## config.mk

```make
export PLATFORM = ihp-sg13g2
export DESIGN_NAME = fir_sample_tx
export DESIGN_NICKNAME = d
export VERILOG_FILES = /design/src/rtl/fir_stream_pkg.sv /design/src/rtl/sample_fifo.sv /design/src/rtl/fir_sample_tx.sv
export SDC_FILE = /design/constraint.sdc
export NUM_CORES = 1
export LEC_CHECK = 0
export BUFFER_PORTS_ARGS = -buffer_cell sg13g2_buf_2
export CORE_MARGIN = 25
export CORE_UTILIZATION = 40
export DETAILED_ROUTE_END_ITERATION = 12
export SYNTH_ARGS = -nofsm -noshare
export SYNTH_HDL_FRONTEND = slang
export SYNTH_SLANG_ARGS = --single-unit
```

## constraint.sdc

```tcl
create_clock -name clk -period 4.5 [get_ports clk]
set_input_delay 0.225 -clock clk [delete_from_list [all_inputs] [get_ports clk]]
set_output_delay 0.225 -clock clk [all_outputs]
set_load 0.01 [all_outputs]
```

## src/rtl/fir_stream_pkg.sv

```systemverilog
// Shared sample types for the 16-bit FIR stream path.
// Used by the transmit feeder and the filter datapath.
package fir_stream_pkg;

    localparam int SAMPLE_W = 16;

    typedef logic signed [SAMPLE_W-1:0] sample_t;

endpackage

```

## src/rtl/sample_fifo.sv

```systemverilog
// Small synchronous sample FIFO with extra-MSB pointers.
// Async active-low reset discards contents by clearing pointers.
module sample_fifo
    import fir_stream_pkg::*;
#(
    parameter int DEPTH = 8
) (
    input  logic                       clk,
    input  logic                       rst_n,
    input  logic                       push,
    input  logic                       pop,
    input  logic signed [SAMPLE_W-1:0] din,
    output logic signed [SAMPLE_W-1:0] dout,
    output logic                       full,
    output logic                       empty,
    output logic [$clog2(DEPTH):0]     level
);

    localparam int AW = $clog2(DEPTH);
    localparam logic [AW:0] PTR_ONE = 1;

    sample_t     mem_q [DEPTH];
    logic [AW:0] wr_ptr_q;
    logic [AW:0] wr_ptr_d;
    logic [AW:0] rd_ptr_q;
    logic [AW:0] rd_ptr_d;
    logic        do_push;
    logic        do_pop;

    assign full  = (wr_ptr_q[AW] != rd_ptr_q[AW]) &&
                   (wr_ptr_q[AW-1:0] == rd_ptr_q[AW-1:0]);
    assign empty = (wr_ptr_q == rd_ptr_q);
    assign level = wr_ptr_q - rd_ptr_q;
    assign dout  = mem_q[rd_ptr_q[AW-1:0]];

    assign do_push = push && !full;
    assign do_pop  = pop && !empty;

    always_comb begin
        wr_ptr_d = wr_ptr_q;
        rd_ptr_d = rd_ptr_q;
        if (do_push) begin
            wr_ptr_d = wr_ptr_q + PTR_ONE;
        end
        if (do_pop) begin
            rd_ptr_d = rd_ptr_q + PTR_ONE;
        end
    end

    always_ff @(posedge clk or negedge rst_n) begin
        if (!rst_n) begin
            wr_ptr_q <= '0;
            rd_ptr_q <= '0;
        end else begin
            wr_ptr_q <= wr_ptr_d;
            rd_ptr_q <= rd_ptr_d;
        end
    end

    // Storage needs no reset; stale entries are unreachable once pointers clear.
    always_ff @(posedge clk) begin
        if (do_push) begin
            mem_q[wr_ptr_q[AW-1:0]] <= din;
        end
    end

endmodule

```

## src/rtl/fir_sample_tx.sv

```systemverilog
// Transmit feeder: buffers producer samples and plays them out
// at a programmable pace, zero-stuffing on underflow.
module fir_sample_tx
    import fir_stream_pkg::*;
#(
    parameter int DEPTH = 8,
    parameter int DIV_W = 16
) (
    input  logic                       clk,
    input  logic                       reset,
    input  logic                       en,
    input  logic [DIV_W-1:0]           rate_div,
    input  logic signed [SAMPLE_W-1:0] in_data,
    input  logic                       in_valid,
    output logic                       in_ready,
    output logic signed [SAMPLE_W-1:0] out_data,
    output logic                       out_stb,
    output logic [$clog2(DEPTH):0]     fifo_level,
    output logic                       underflow,
    input  logic                       underflow_clr
);

    logic [DIV_W-1:0] cnt_q;
    logic [DIV_W-1:0] cnt_d;
    logic [DIV_W-1:0] div_eff;
    logic [DIV_W-1:0] div_last;
    logic             tick;

    sample_t out_data_q;
    sample_t out_data_d;
    logic    out_stb_q;
    logic    out_stb_d;
    logic    underflow_q;
    logic    underflow_d;

    sample_t fifo_dout;
    logic    fifo_full;
    logic    fifo_empty;
    logic    push;
    logic    pop;

    assign in_ready = !fifo_full;
    assign push     = in_valid && in_ready;
    assign pop      = tick && !fifo_empty;

    sample_fifo #(
        .DEPTH (DEPTH)
    ) u_fifo (
        .clk   (clk),
        .rst_n (reset),
        .push  (push),
        .pop   (pop),
        .din   (in_data),
        .dout  (fifo_dout),
        .full  (fifo_full),
        .empty (fifo_empty),
        .level (fifo_level)
    );

    // A shrinking divider that leaves cnt past the new end ticks at once.
    assign div_eff  = (rate_div == '0) ? DIV_W'(1) : rate_div;
    assign div_last = div_eff - DIV_W'(1);
    assign tick     = en && (cnt_q >= div_last);

    always_comb begin
        cnt_d       = cnt_q;
        out_data_d  = out_data_q;
        out_stb_d   = 1'b0;
        underflow_d = underflow_q;
        if (!en || tick) begin
            cnt_d = '0;
        end else begin
            cnt_d = cnt_q + DIV_W'(1);
        end
        if (underflow_clr) begin
            underflow_d = 1'b0;
        end
        if (tick) begin
            out_stb_d = 1'b1;
            if (fifo_empty) begin
                out_data_d  = '0;
                underflow_d = 1'b1;
            end else begin
                out_data_d = fifo_dout;
            end
        end
    end

    always_ff @(posedge clk or negedge reset) begin
        if (!reset) begin
            cnt_q       <= '0;
            out_data_q  <= '0;
            out_stb_q   <= 1'b0;
            underflow_q <= 1'b0;
        end else begin
            cnt_q       <= cnt_d;
            out_data_q  <= out_data_d;
            out_stb_q   <= out_stb_d;
            underflow_q <= underflow_d;
        end
    end

    assign out_data  = out_data_q;
    assign out_stb   = out_stb_q;
    assign underflow = underflow_q;

endmodule

```

==> summary.md, run 1 <==
• **result of the run** finished, violations left
• **failing checks** fanout limit
• **routed wire length on Metal3** 11700 µm
• **crit path setup slack, layout** 2.33 ns
• **floorplan die area** 62800 µm²
• **worst hold path class** in2reg
• **pin slew with the least headroom to its limit** 0.479 ns
• **number of max-fanout violations in the final report** 1
• **startpoint of the lowest-slack register-to-register path** u_fifo.rd_ptr_q[1]
• **Final Power** 0.00564 W
• **via count of the first global-routing pass** 6100
• **largest voltage drop on the vdd net** 0.00245 V
• **final slew viol count** 0
• **overall via count from detail_route** 5629
• **Lkg Pwr** 1410 nW
• **ys flop type** sg13g2_dfrbpq_1
• **placed cell area** 17100 µm²
• **register area share after synthesis** 51.8%
• **worst hold path stage count** 3
• **Fillers** 2183
• **DRT iter0 DRCs** 254
• **Worst EP required** 4.75 ns
• **portion of the clock cycle consumed by the worst path in the final layout** 48.3%
• **Metal2 wire length** 14600 µm
• **most instantiated library cell after synthesis** sg13g2_dfrbpq_1
• **type of the setup path with the least slack** in2reg
• **Design Area, Final** 18600 µm²
• **final setup violation count** 0
• **post-synth cell types** 42
• **number of hold violations in the final report** 0
• **netlist area before placement** 16100 µm²
• **final worst path period need** 2.17 ns
• **Area contributors post-synth** sg13g2_dfrbpq_1, sg13g2_mux2_1, sg13g2_mux4_1
• **Congestion Overflow GR** 0
• **antenna viol nets, final** 0
• **total of buffers placed on input and output ports** 59
• **worst-path fanout max** 8
• **R2R setup slack** 2.38 ns
• **clock-pin slew on the worst setup and hold paths** 0.02 ns
• **HP Start** underflow_clr
• **Post-Syn Area per Cell** 22.1 µm²
• **total of flip-flops plus latches after synthesis** 170
• **RSZ-0062 raised after global routing** no
• **# rows** 52
• **clock power share** 27.6%
• **top cells by instance count after synthesis** sg13g2_dfrbpq_1, sg13g2_mux2_1, sg13g2_buf_1
• **worst setup skew after layout** 0.00550 ns
• **Hold EP** underflow
• **wire length of the first global-routing pass** 42000 µm
• **Die X-Extent** 251 µm
• **number of antenna violations at the first check in global routing** 0
• **CTS tree** built
• **end of the worst register-to-register path** u_fifo.mem_q[2][11]
• **mean routed wirelength per cell** 28.2 µm
• **clock root buffer** sg13g2_buf_8
• **Net count, final** 974
• **Post-Synthesis Cells** 729
• **die extent in y** 251 µm
• **proportion of power drawn by flip-flops and latches** 54.1%
• **crit end category** register
• **number of DRC violations after detailed routing** 0
• **maximum number of pins on one net before global-route repair** 17
• **area of the core region** 39200 µm²
• **hold buffer count at cts** 0
• **inserted tap cell count** 0
• **Fmax achieved** 0.460 GHz
• **worst setup slack after placement** 1.95 ns
• **diodes inserted** 0
• **synthesis-to-finish area growth** 15.7%
• **iteration count of the initial detailed-routing pass** 4
• **Detailed Route WL** 26700 µm
• **Worst-Skew Late Latency** 0.37 ns
• **Sink Count** 170
• **cell accounting for the most synthesized area** sg13g2_dfrbpq_1
• **starting density of the core** 41.0%
• **fraction of layout instances using a drive strength above 1** 15.1%
• **length in cells of the worst reg-to-reg path** 11
• **Top Ports** 60
• **total negative slack** 0 ns
• **final HPWL from detailed placement** 20000 µm
• **switching power** 0.00107 W
• **total of warnings raised by yosys** 1
• **detailed-route vias per instance** 5.96
• **buffers from clock root to sink, at most** 3
• **total length of routed Metal4 wires** 365 µm
• **max cap viols** 0
• **global routing usage summed across all routing layers** 5.86%
• **setup repair bufs after CTS** 0
• **RePlAce Congestion** 0.498
• **switching power share of the total** 19.0%
• **Synth top area share** 51.8%
• **cts bufs inserted** 49
• **worst-case headroom to the max-slew limit** 80.9%
• **startpoint type of the worst setup path** primary input
• **CTS HTree Levels** 5
• **arrival time at the worst endpoint** 2.42 ns
• **post-cts repair resize count** 0
• **part of the power in combinational logic** 18.2%
• **cell internal pwr** 0.00457 W
• **highest metal layer with signal wires** Metal4
• **Pwr per Cell Area** 303 nW/µm²
## worst max-delay path by stage
stage	from	endpoint	slack, ns	depth (start not counted)
floorplan	rate_div[8]	out_data[10]	2.57	14
global placement	rate_div[3]	cnt_q[2]	2.02	13
detailed placement	rate_div[3]	cnt_q[5]	1.95	13
CTS	u_fifo.rd_ptr_q[1]	u_fifo.mem_q[2][10]	2.32	11
global route	u_fifo.rd_ptr_q[1]	u_fifo.mem_q[2][10]	2.10	11
finish	rate_div[3]	cnt_q[5]	2.33	13
## critical path, cell delays in order
cell	delay [ns]
sg13g2_buf_2	0.09
sg13g2_nor4_1	0.27
sg13g2_buf_1	0.23
sg13g2_nand2_2	0.12
sg13g2_nor4_2	0.22
sg13g2_mux2_1	0.21
sg13g2_a22oi_1	0.10
sg13g2_nor4_2	0.07
sg13g2_a22oi_1	0.26
sg13g2_nand2_2	0.19
sg13g2_buf_1	0.18
sg13g2_buf_1	0.18
sg13g2_nor2_1	0.08
## placed cells by master (no fill, tap or decap), types with 6 or more instances in the layout
cell type	Yosys	routed
sg13g2_a21oi_1	32	32
sg13g2_a221oi_1	6	6
sg13g2_and2_1	6	6
sg13g2_buf_1	57	50
sg13g2_buf_16	2	16
sg13g2_buf_2	4	59
sg13g2_buf_8	9	33
sg13g2_dfrbpq_1	170	170
sg13g2_inv_1	17	27
sg13g2_mux2_1	139	139
sg13g2_mux2_2	8	8
sg13g2_mux4_1	32	32
sg13g2_nand2_1	21	21
sg13g2_nand2b_1	7	7
sg13g2_nand3_1	12	12
sg13g2_nor2_1	40	40
sg13g2_nor2_2	11	11
sg13g2_nor2b_1	29	29
sg13g2_nor3_1	14	14
sg13g2_nor4_1	6	6
sg13g2_nor4_2	7	7
sg13g2_o21ai_1	21	21
sg13g2_tiehi	1	128
sg13g2_xnor2_1	21	21
sg13g2_xor2_1	11	11
## area by class of cell
type / instances / area [µm²] / area share, %
repair buffers: 109 / 898 / 4.82
clock inverters: 10 / 54.4 / 0.292
flip-flops and latches: 170 / 8330 / 44.7
inverters: 19 / 107 / 0.575
multi-input cells: 460 / 6790 / 36.5
clock buffers: 49 / 1500 / 8.08
tie cells: 128 / 929 / 4.99
## logic make-up after synthesis
group                  share of synthesized area [%]
AND/OR/NAND/NOR                                 10.8
multiplexers                                    24.2
flip-flops                                      51.8
buffers and inverters                           5.98
AO/OA/AOI/OAI                                   4.27
XOR/XNOR                                        2.89
other                                         0.0451
## power groups by stage
| stage | Clock [W] | Sequential [W] | Combinational (W) |
|---|---|---|---|
| 6_report | 0.00156 | 0.00306 | 0.00103 |
| 5_1_grt | 0.00165 | 0.00311 | 0.00113 |
| 4_1_cts | 0.00157 | 0.00306 | 0.00104 |
| 3_5_place_dp | 0 | 0.00308 | 0.00103 |
| 3_3_place_gp | 0 | 0.00307 | 0.00102 |
| 2_1_floorplan | 0 | 0.00300 | 0.000861 |
## per-stage QoR
| stage | instances | hold WS [ns] | util, % |
|---|---|---|---|
| 2_1_floorplan | 856 | 0.264 | - |
| 3_3_place_gp | 886 | 0.278 | 43.5 |
| 3_5_place_dp | 886 | 0.279 | 43.5 |
| 4_1_cts | 945 | 0.0162 | 47.4 |
| 5_1_grt | 945 | 0.0128 | 47.4 |
| 6_report | 945 | 0.0425 | 47.4 |
## sequential cells by signal, summed over array words and instances, names as in the netlist
name	count
cnt_q	16
out_data	16
out_stb	1
underflow	1
u_fifo.mem_q	128
u_fifo.rd_ptr_q	4
u_fifo.wr_ptr_q	4
## per-layer routing
metal	up-vias	GRT usage [%]
Metal5	-	0
Metal4	0	0
Metal3	75	9.40
Metal2	2526	14.6
Metal1	3028	-
Power figures use the tool's default switching activity.
==> inputs of run 2 (changes only) <==
Clock period 4.5 ns to 2.2 ns, I/O delays scaled along.
==> summary.md, run 2 (synthesis results as in run 1) <==
• **result of the run** finished, violations left, unchanged
• **failing checks** fanout limit, unchanged
• **final core utilization** 48.5%, was 47.4%
• **highest-count cells in the layout ignoring fill and taps** sg13g2_dfrbpq_1, sg13g2_mux2_1, sg13g2_tiehi, unchanged
• **fraction of layout instances using a drive strength above 1** 15.7%, was 15.1%
• **most common cell after layout, fill and taps aside** sg13g2_dfrbpq_1, unchanged
• **placed cell area** 17200 µm², was 17100 µm²
• **routed wire length on Metal3** 11500 µm, was 11700 µm
• **overall via count from detail_route** 5640, was 5629
• **pin slew with the least headroom to its limit** 0.354 ns, was 0.479 ns
• **Lkg Pwr** 1390 nW, was 1410 nW
• **Design Area, Final** 19100 µm², was 18600 µm²
• **synthesis-to-finish area growth** 18.4%, was 15.7%
• **RSZ-0062 raised after global routing** no, unchanged
• **number of hold violations in the final report** 0, unchanged
• **Final Power** 0.0115 W, was 0.00564 W
• **worst setup skew after layout** 0.0108 ns, was 0.00550 ns
• **destination of the critical timing path** fifo_level[3], was cnt_q[5]
• **R2R setup slack** 0.41 ns, was 2.38 ns
• **length in cells of the worst reg-to-reg path** 11, unchanged
• **Worst-Skew Late Latency** 0.37 ns, about the same
• **Congestion Overflow GR** 0, unchanged
• **antenna viol nets, final** 0, unchanged
• **total negative slack** 0 ns, unchanged
• **Metal2 wire length** 14700 µm, was 14600 µm
• **type of the setup path with the least slack** reg2out, was in2reg
• **die extent in y** 251 µm, unchanged
• **Pwr per Cell Area** 605 nW/µm², was 303 nW/µm²
• **Worst EP required** 2.09 ns, was 4.75 ns
• **starting density of the core** 41.0%, unchanged
• **end of the worst register-to-register path** cnt_q[5], was u_fifo.mem_q[2][11]
• **final slew viol count** 0, unchanged
• **cts bufs inserted** 49, unchanged
• **Detailed Route WL** 26500 µm, was 26700 µm
• **Die X-Extent** 251 µm, unchanged
• **diodes inserted** 0, unchanged
• **Sink Count** 170, unchanged
• **maximum number of pins on one net before global-route repair** 17, unchanged
• **global routing usage summed across all routing layers** 5.71%, was 5.86%
• **final setup violation count** 0, unchanged
• **clock root buffer** sg13g2_buf_8, unchanged
• **floorplan die area** 62800 µm², unchanged
• **wire length of the first global-routing pass** 41500 µm, was 42000 µm
• **worst hold path class** in2async, was in2reg
• **max cap viols** 0, unchanged
• **via count of the first global-routing pass** 6130, was 6100
• **CTS HTree Levels** 5, unchanged
• **final HPWL from detailed placement** 20300 µm, was 20000 µm
• **arrival time at the worst endpoint** 1.75 ns, was 2.42 ns
• **number of DRC violations after detailed routing** 0, unchanged
• **number of max-fanout violations in the final report** 1, unchanged
• **worst-case headroom to the max-slew limit** 85.9%, was 80.9%
• **Fmax achieved** 0.537 GHz
• **RePlAce Congestion** 0.497, was 0.498
• **crit end category** primary output, was register
• **clock-pin slew on the worst setup and hold paths** 0.03 ns, was 0.02 ns
• **CP Launch Point** u_fifo.rd_ptr_q[0], was rate_div[3]
• **max FFs per register** 128, unchanged
• **total of buffers placed on input and output ports** 59, unchanged
• **worst-path fanout max** 6, was 8
• **startpoint of the lowest-slack register-to-register path** cnt_q[1], was u_fifo.rd_ptr_q[1]
• **# rows** 52, unchanged
• **buffers from clock root to sink, at most** 3, unchanged
• **CTS tree** built, unchanged
• **area of the core region** 39200 µm², unchanged
• **inserted tap cell count** 0, unchanged
• **final worst hold slack** 0.287 ns, was 0.0425 ns
• **detailed-route vias per instance** 5.78, was 5.96
• **DRT iter0 DRCs** 226, was 254
• **final worst path period need** 1.86 ns
• **startpoint type of the worst setup path** register, was primary input
• **Net count, final** 1005, was 974
• **number of antenna violations at the first check in global routing** 0, unchanged
• **mean routed wirelength per cell** 27.2 µm, was 28.2 µm
• **total length of routed Metal4 wires** 346 µm, was 365 µm
• **Top Ports** 60, unchanged
• **setup repair bufs after CTS** 0, unchanged
• **iteration count of the initial detailed-routing pass** 4, unchanged
• **portion of the clock cycle consumed by the worst path in the final layout** 84.7%
• **largest voltage drop on the vdd net** 0.00748 V, was 0.00245 V
==> run 2: changes by cell type in the layout (fill, tap and decap cells not counted), sizes merged <==
cell         before  now
buf             158  169
dlygate4sd3       0   20
==> run 2: critical path, stage by stage (launching register included) <==
cell and delay [ns]:
sg13g2_dfrbpq_1 0.28, sg13g2_buf_1 0.23, sg13g2_nor2b_1 0.21, sg13g2_nor2_1 0.06, sg13g2_o21ai_1 0.17, sg13g2_nand2_1 0.09, sg13g2_a21oi_1 0.10, sg13g2_xnor2_1 0.13
sg13g2_buf_2 0.12
==> run 2: metal layers <==
layer	part of all wire [%]	track usage (%)	up-vias
Metal4	1.3	0	0
Metal3	43	9.03	52
Metal5	0	0	-
Metal2	55	14.3	2493
Metal1	-	-	3095
==> run 2: through the flow <==
step	worst slack, ns	cells
3_3_place_gp	0.146	897
3_5_place_dp	0.0761	897
2_1_floorplan	0.381	856
4_1_cts	0.316	976
6_report	0.336	976
5_1_grt	0.241	976
==> run 2: power by group <==
group,switching [W],internal [W]
logic,0.000775,0.00135
registers,0.000408,0.00585
clock network,0.000978,0.00217
total,0.00216,0.00937
==> run 2: worst min path at each step <==
stage,from,to,slack [ns],depth (start not counted)
2_1_floorplan,reset,cnt_q[0],0.21,0
3_3_place_gp,u_fifo.wr_ptr_q[3],u_fifo.wr_ptr_q[3],0.28,1
3_5_place_dp,u_fifo.wr_ptr_q[3],u_fifo.wr_ptr_q[3],0.28,1
4_1_cts,reset,out_data[15],0.27,2
5_1_grt,reset,out_data[15],0.27,2
6_report,reset,out_data[15],0.29,2
==> run 2: area by class of cell <==
type | instances | area [µm²]
clock buffers | 49 | 1500
clock inverters | 10 | 54.4
fillers | 2182 | 20200
inverters | 19 | 107
multi-input cells | 460 | 6790
flip-flops and latches | 170 | 8330
tie cells | 128 | 929
repair buffers | 140 | 1340
==> run 2: what timing repair did <==
action / in CTS / in global routing
resized for setup: 0 / 0
hold buffers: 20 / 0
endpoints found under the hold margin: 125 / 0
==> inputs of run 3 (changes only) <==
Clock period 2.2 ns to 1.5 ns, I/O delays scaled along.
==> summary.md, run 3 (synthesis results as in run 1) <==
• **length in cells of the worst reg-to-reg path** 11, unchanged
• **placed cell area** 17900 µm², was 17200 µm²
• **number of antenna violations at the first check in global routing** 0, unchanged
• **Lkg Pwr** 1340 nW, was 1390 nW
• **Die X-Extent** 251 µm, unchanged
• **largest voltage drop on the vdd net** 0.0100 V, was 0.00748 V
• **Hold EP** underflow
• **total length of routed Metal4 wires** 645 µm, was 346 µm
• **number of hold violations in the final report** 0, unchanged
• **overall via count from detail_route** 6125, was 5640
• **Worst-Skew Late Latency** 0.37 ns, about the same
• **final HPWL from detailed placement** 21400 µm, was 20300 µm
• **buffers from clock root to sink, at most** 3, unchanged
• **clock-pin slew on the worst setup and hold paths** 0.02 ns, was 0.03 ns
• **# rows** 52, unchanged
• **synthesis-to-finish area growth** 25.8%, was 18.4%
• **R2R setup slack** -0.03 ns, was 0.41 ns
• **max FFs per register** 128, unchanged
• **mean routed wirelength per cell** 25.9 µm, was 27.2 µm
• **highest-count cells in the layout ignoring fill and taps** sg13g2_dfrbpq_1, sg13g2_mux2_1, sg13g2_tiehi, unchanged
• **portion of the clock cycle consumed by the worst path in the final layout** 104%
• **Fillers** 2094, was 2182
• **startpoint type of the worst setup path** primary input, was register
• **Net count, final** 1102, was 1005
• **worst-case headroom to the max-slew limit** 89.5%, was 85.9%
• **total of buffers placed on input and output ports** 59, unchanged
• **starting density of the core** 41.0%, unchanged
• **final slew viol count** 0, unchanged
• **Metal2 wire length** 14700 µm, about the same
• **pin slew with the least headroom to its limit** 0.263 ns, was 0.354 ns
• **type of the setup path with the least slack** in2reg, was reg2out
• **diodes inserted** 0, unchanged
• **die extent in y** 251 µm, unchanged
• **failing checks** fanout limit, setup timing, was fanout limit
• **most common cell after layout, fill and taps aside** sg13g2_dfrbpq_1, unchanged
• **wire length of the first global-routing pass** 43500 µm, was 41500 µm
• **CTS tree** built, unchanged
• **result of the run** finished, violations left, unchanged
• **Fmax achieved** 0.640 GHz
• **crit end category** register, was primary output
• **inserted tap cell count** 0, unchanged
• **placed cell count** 975, was 897
• **Worst EP required** 1.75 ns, was 2.09 ns
• **antenna viol nets, final** 0, unchanged
• **Design Area, Final** 20200 µm², was 19100 µm²
• **crit path setup slack, layout** -0.0619 ns, was 0.336 ns
• **Pwr per Cell Area** 852 nW/µm², was 605 nW/µm²
• **floorplan die area** 62800 µm², unchanged
• **arrival time at the worst endpoint** 1.81 ns, was 1.75 ns
• **HP Start** underflow_clr
• **Top Ports** 60, unchanged
• **CP max-delay cell** sg13g2_nor4_2, was sg13g2_dfrbpq_1
• **routed wire length on Metal3** 12400 µm, was 11500 µm
• **detailed-route vias per instance** 5.71, was 5.78
• **critical path, cell by cell** buf_2 > nor4_2 > nand3_1 > buf_4 > nor4_2 > buf_1 > a21oi_2 > nor4_2 > nor4_2 > a22oi_1 > nor2_2 > buf_8 > buf_8 > mux2_1, was buf_1 > nor2b_1 > nor2_1 > o21ai_1 > nand2_1 > a21oi_1 > xnor2_1 > buf_2
• **cts bufs inserted** 49, unchanged
• **iteration count of the initial detailed-routing pass** 5, was 4
• **global routing usage summed across all routing layers** 5.98%, was 5.71%
• **final setup violation count** 36, was 0
• **CP most frequent cell** sg13g2_nor4_2
• **area of the core region** 39200 µm², unchanged
• **RSZ-0062 raised after global routing** yes, was no
• **clock root buffer** sg13g2_buf_8, unchanged
• **number of max-fanout violations in the final report** 1, unchanged
• **via count of the first global-routing pass** 6634, was 6130
• **startpoint of the lowest-slack register-to-register path** cnt_q[9], was cnt_q[1]
• **Detailed Route WL** 27800 µm, was 26500 µm
• **number of DRC violations after detailed routing** 0, unchanged
• **max cap viols** 0, unchanged
• **maximum number of pins on one net before global-route repair** 17, unchanged
• **Largest stage delay, worst path** 0.21 ns, was 0.28 ns
• **worst hold path class** in2reg, was in2async
• **worst-path fanout max** 5, was 6
• **final instance count without filler cells** 1073, was 976
• **end of the worst register-to-register path** u_fifo.rd_ptr_q[3], was cnt_q[5]
• **Sink Count** 170, unchanged
• **worst hold path stage count** 4
• **final worst path period need** 1.56 ns
• **DRT iter0 DRCs** 245, was 226
• **Congestion Overflow GR** 0, unchanged
• **worst setup skew after layout** 0.0106 ns, was 0.0108 ns
• **fraction of layout instances using a drive strength above 1** 21.0%, was 15.7%
• **RePlAce Congestion** 0.509, was 0.497
• **CTS HTree Levels** 5, unchanged
[run 3: worst max path at each step]
stage	startpoint	to	slack, ns	depth (start not counted)
6_report	rate_div[3]	out_data[7]	-0.06	14
5_1_grt	cnt_q[1]	out_data[7]	-0.18	11
4_1_cts	u_fifo.rd_ptr_q[0]	fifo_level[3]	-0.07	8
3_5_place_dp	rate_div[3]	out_data[3]	-0.41	12
3_3_place_gp	rate_div[3]	out_data[2]	-0.39	12
2_1_floorplan	rate_div[8]	out_data[10]	-0.28	14
[run 3: per-layer routing]
layer | global-route usage [%] | up-vias | share of wire (%)
Metal5 | 0 | - | 0
Metal4 | 0.167 | 0 | 2.3
Metal3 | 9.81 | 81 | 45
Metal2 | 14.4 | 2754 | 53
Metal1 | - | 3290 | -
[run 3: report_power, final]
part           total (W)  internal, W  switching, W
sequential       0.00916      0.00858      0.000573
clock            0.00464      0.00318       0.00146
combinational    0.00345      0.00218       0.00127
total             0.0172       0.0139       0.00330
[run 3: stage by stage]
step | setup slack (ns) | hold slack, ns | util, % | power (W) | TNS (ns)
floorplan | -0.283 | 0.172 | - | 0.0116 | -7.75
global placement | -0.393 | 0.263 | 45.5 | 0.0124 | -12.70
detailed placement | -0.409 | 0.260 | 45.5 | 0.0125 | -13.69
CTS | -0.0742 | 0.234 | 50.8 | 0.0172 | -1.23
global route | -0.178 | 0.256 | 51.6 | 0.0180 | -5.66
finish | -0.0619 | 0.271 | 51.6 | 0.0172 | -1.23
[run 3: final cells by class]
| type | instances | area [µm²] | share of cell area [%] |
|---|---|---|---|
| inverter | 19 | 111 | 0.547 |
| clock inverter | 10 | 54.4 | 0.269 |
| clock buffer | 49 | 1500 | 7.43 |
| sequential | 170 | 8340 | 41.2 |
| timing repair buffer | 237 | 2380 | 11.7 |
| multi-input combinational | 460 | 6930 | 34.2 |
| tie | 128 | 929 | 4.59 |
[run 3: timing repair]
item / CTS / global route
pin swaps: 16 / 20
hold buffers: 20 / 0
endpoints found under the hold margin: 145 / 0
gates resized for setup: 28 / 45
setup buffers: 7 / 12
setup endpoints to repair: 62 / 156
[run 3: worst max-delay path: cells and delay by family]
family                 cells  cell delay (ns)
muxes                      1             0.12
and+or+nand+nor            6             0.94
AOI/OAI and AO/OA          2             0.18
buffers and inverters      5             0.49
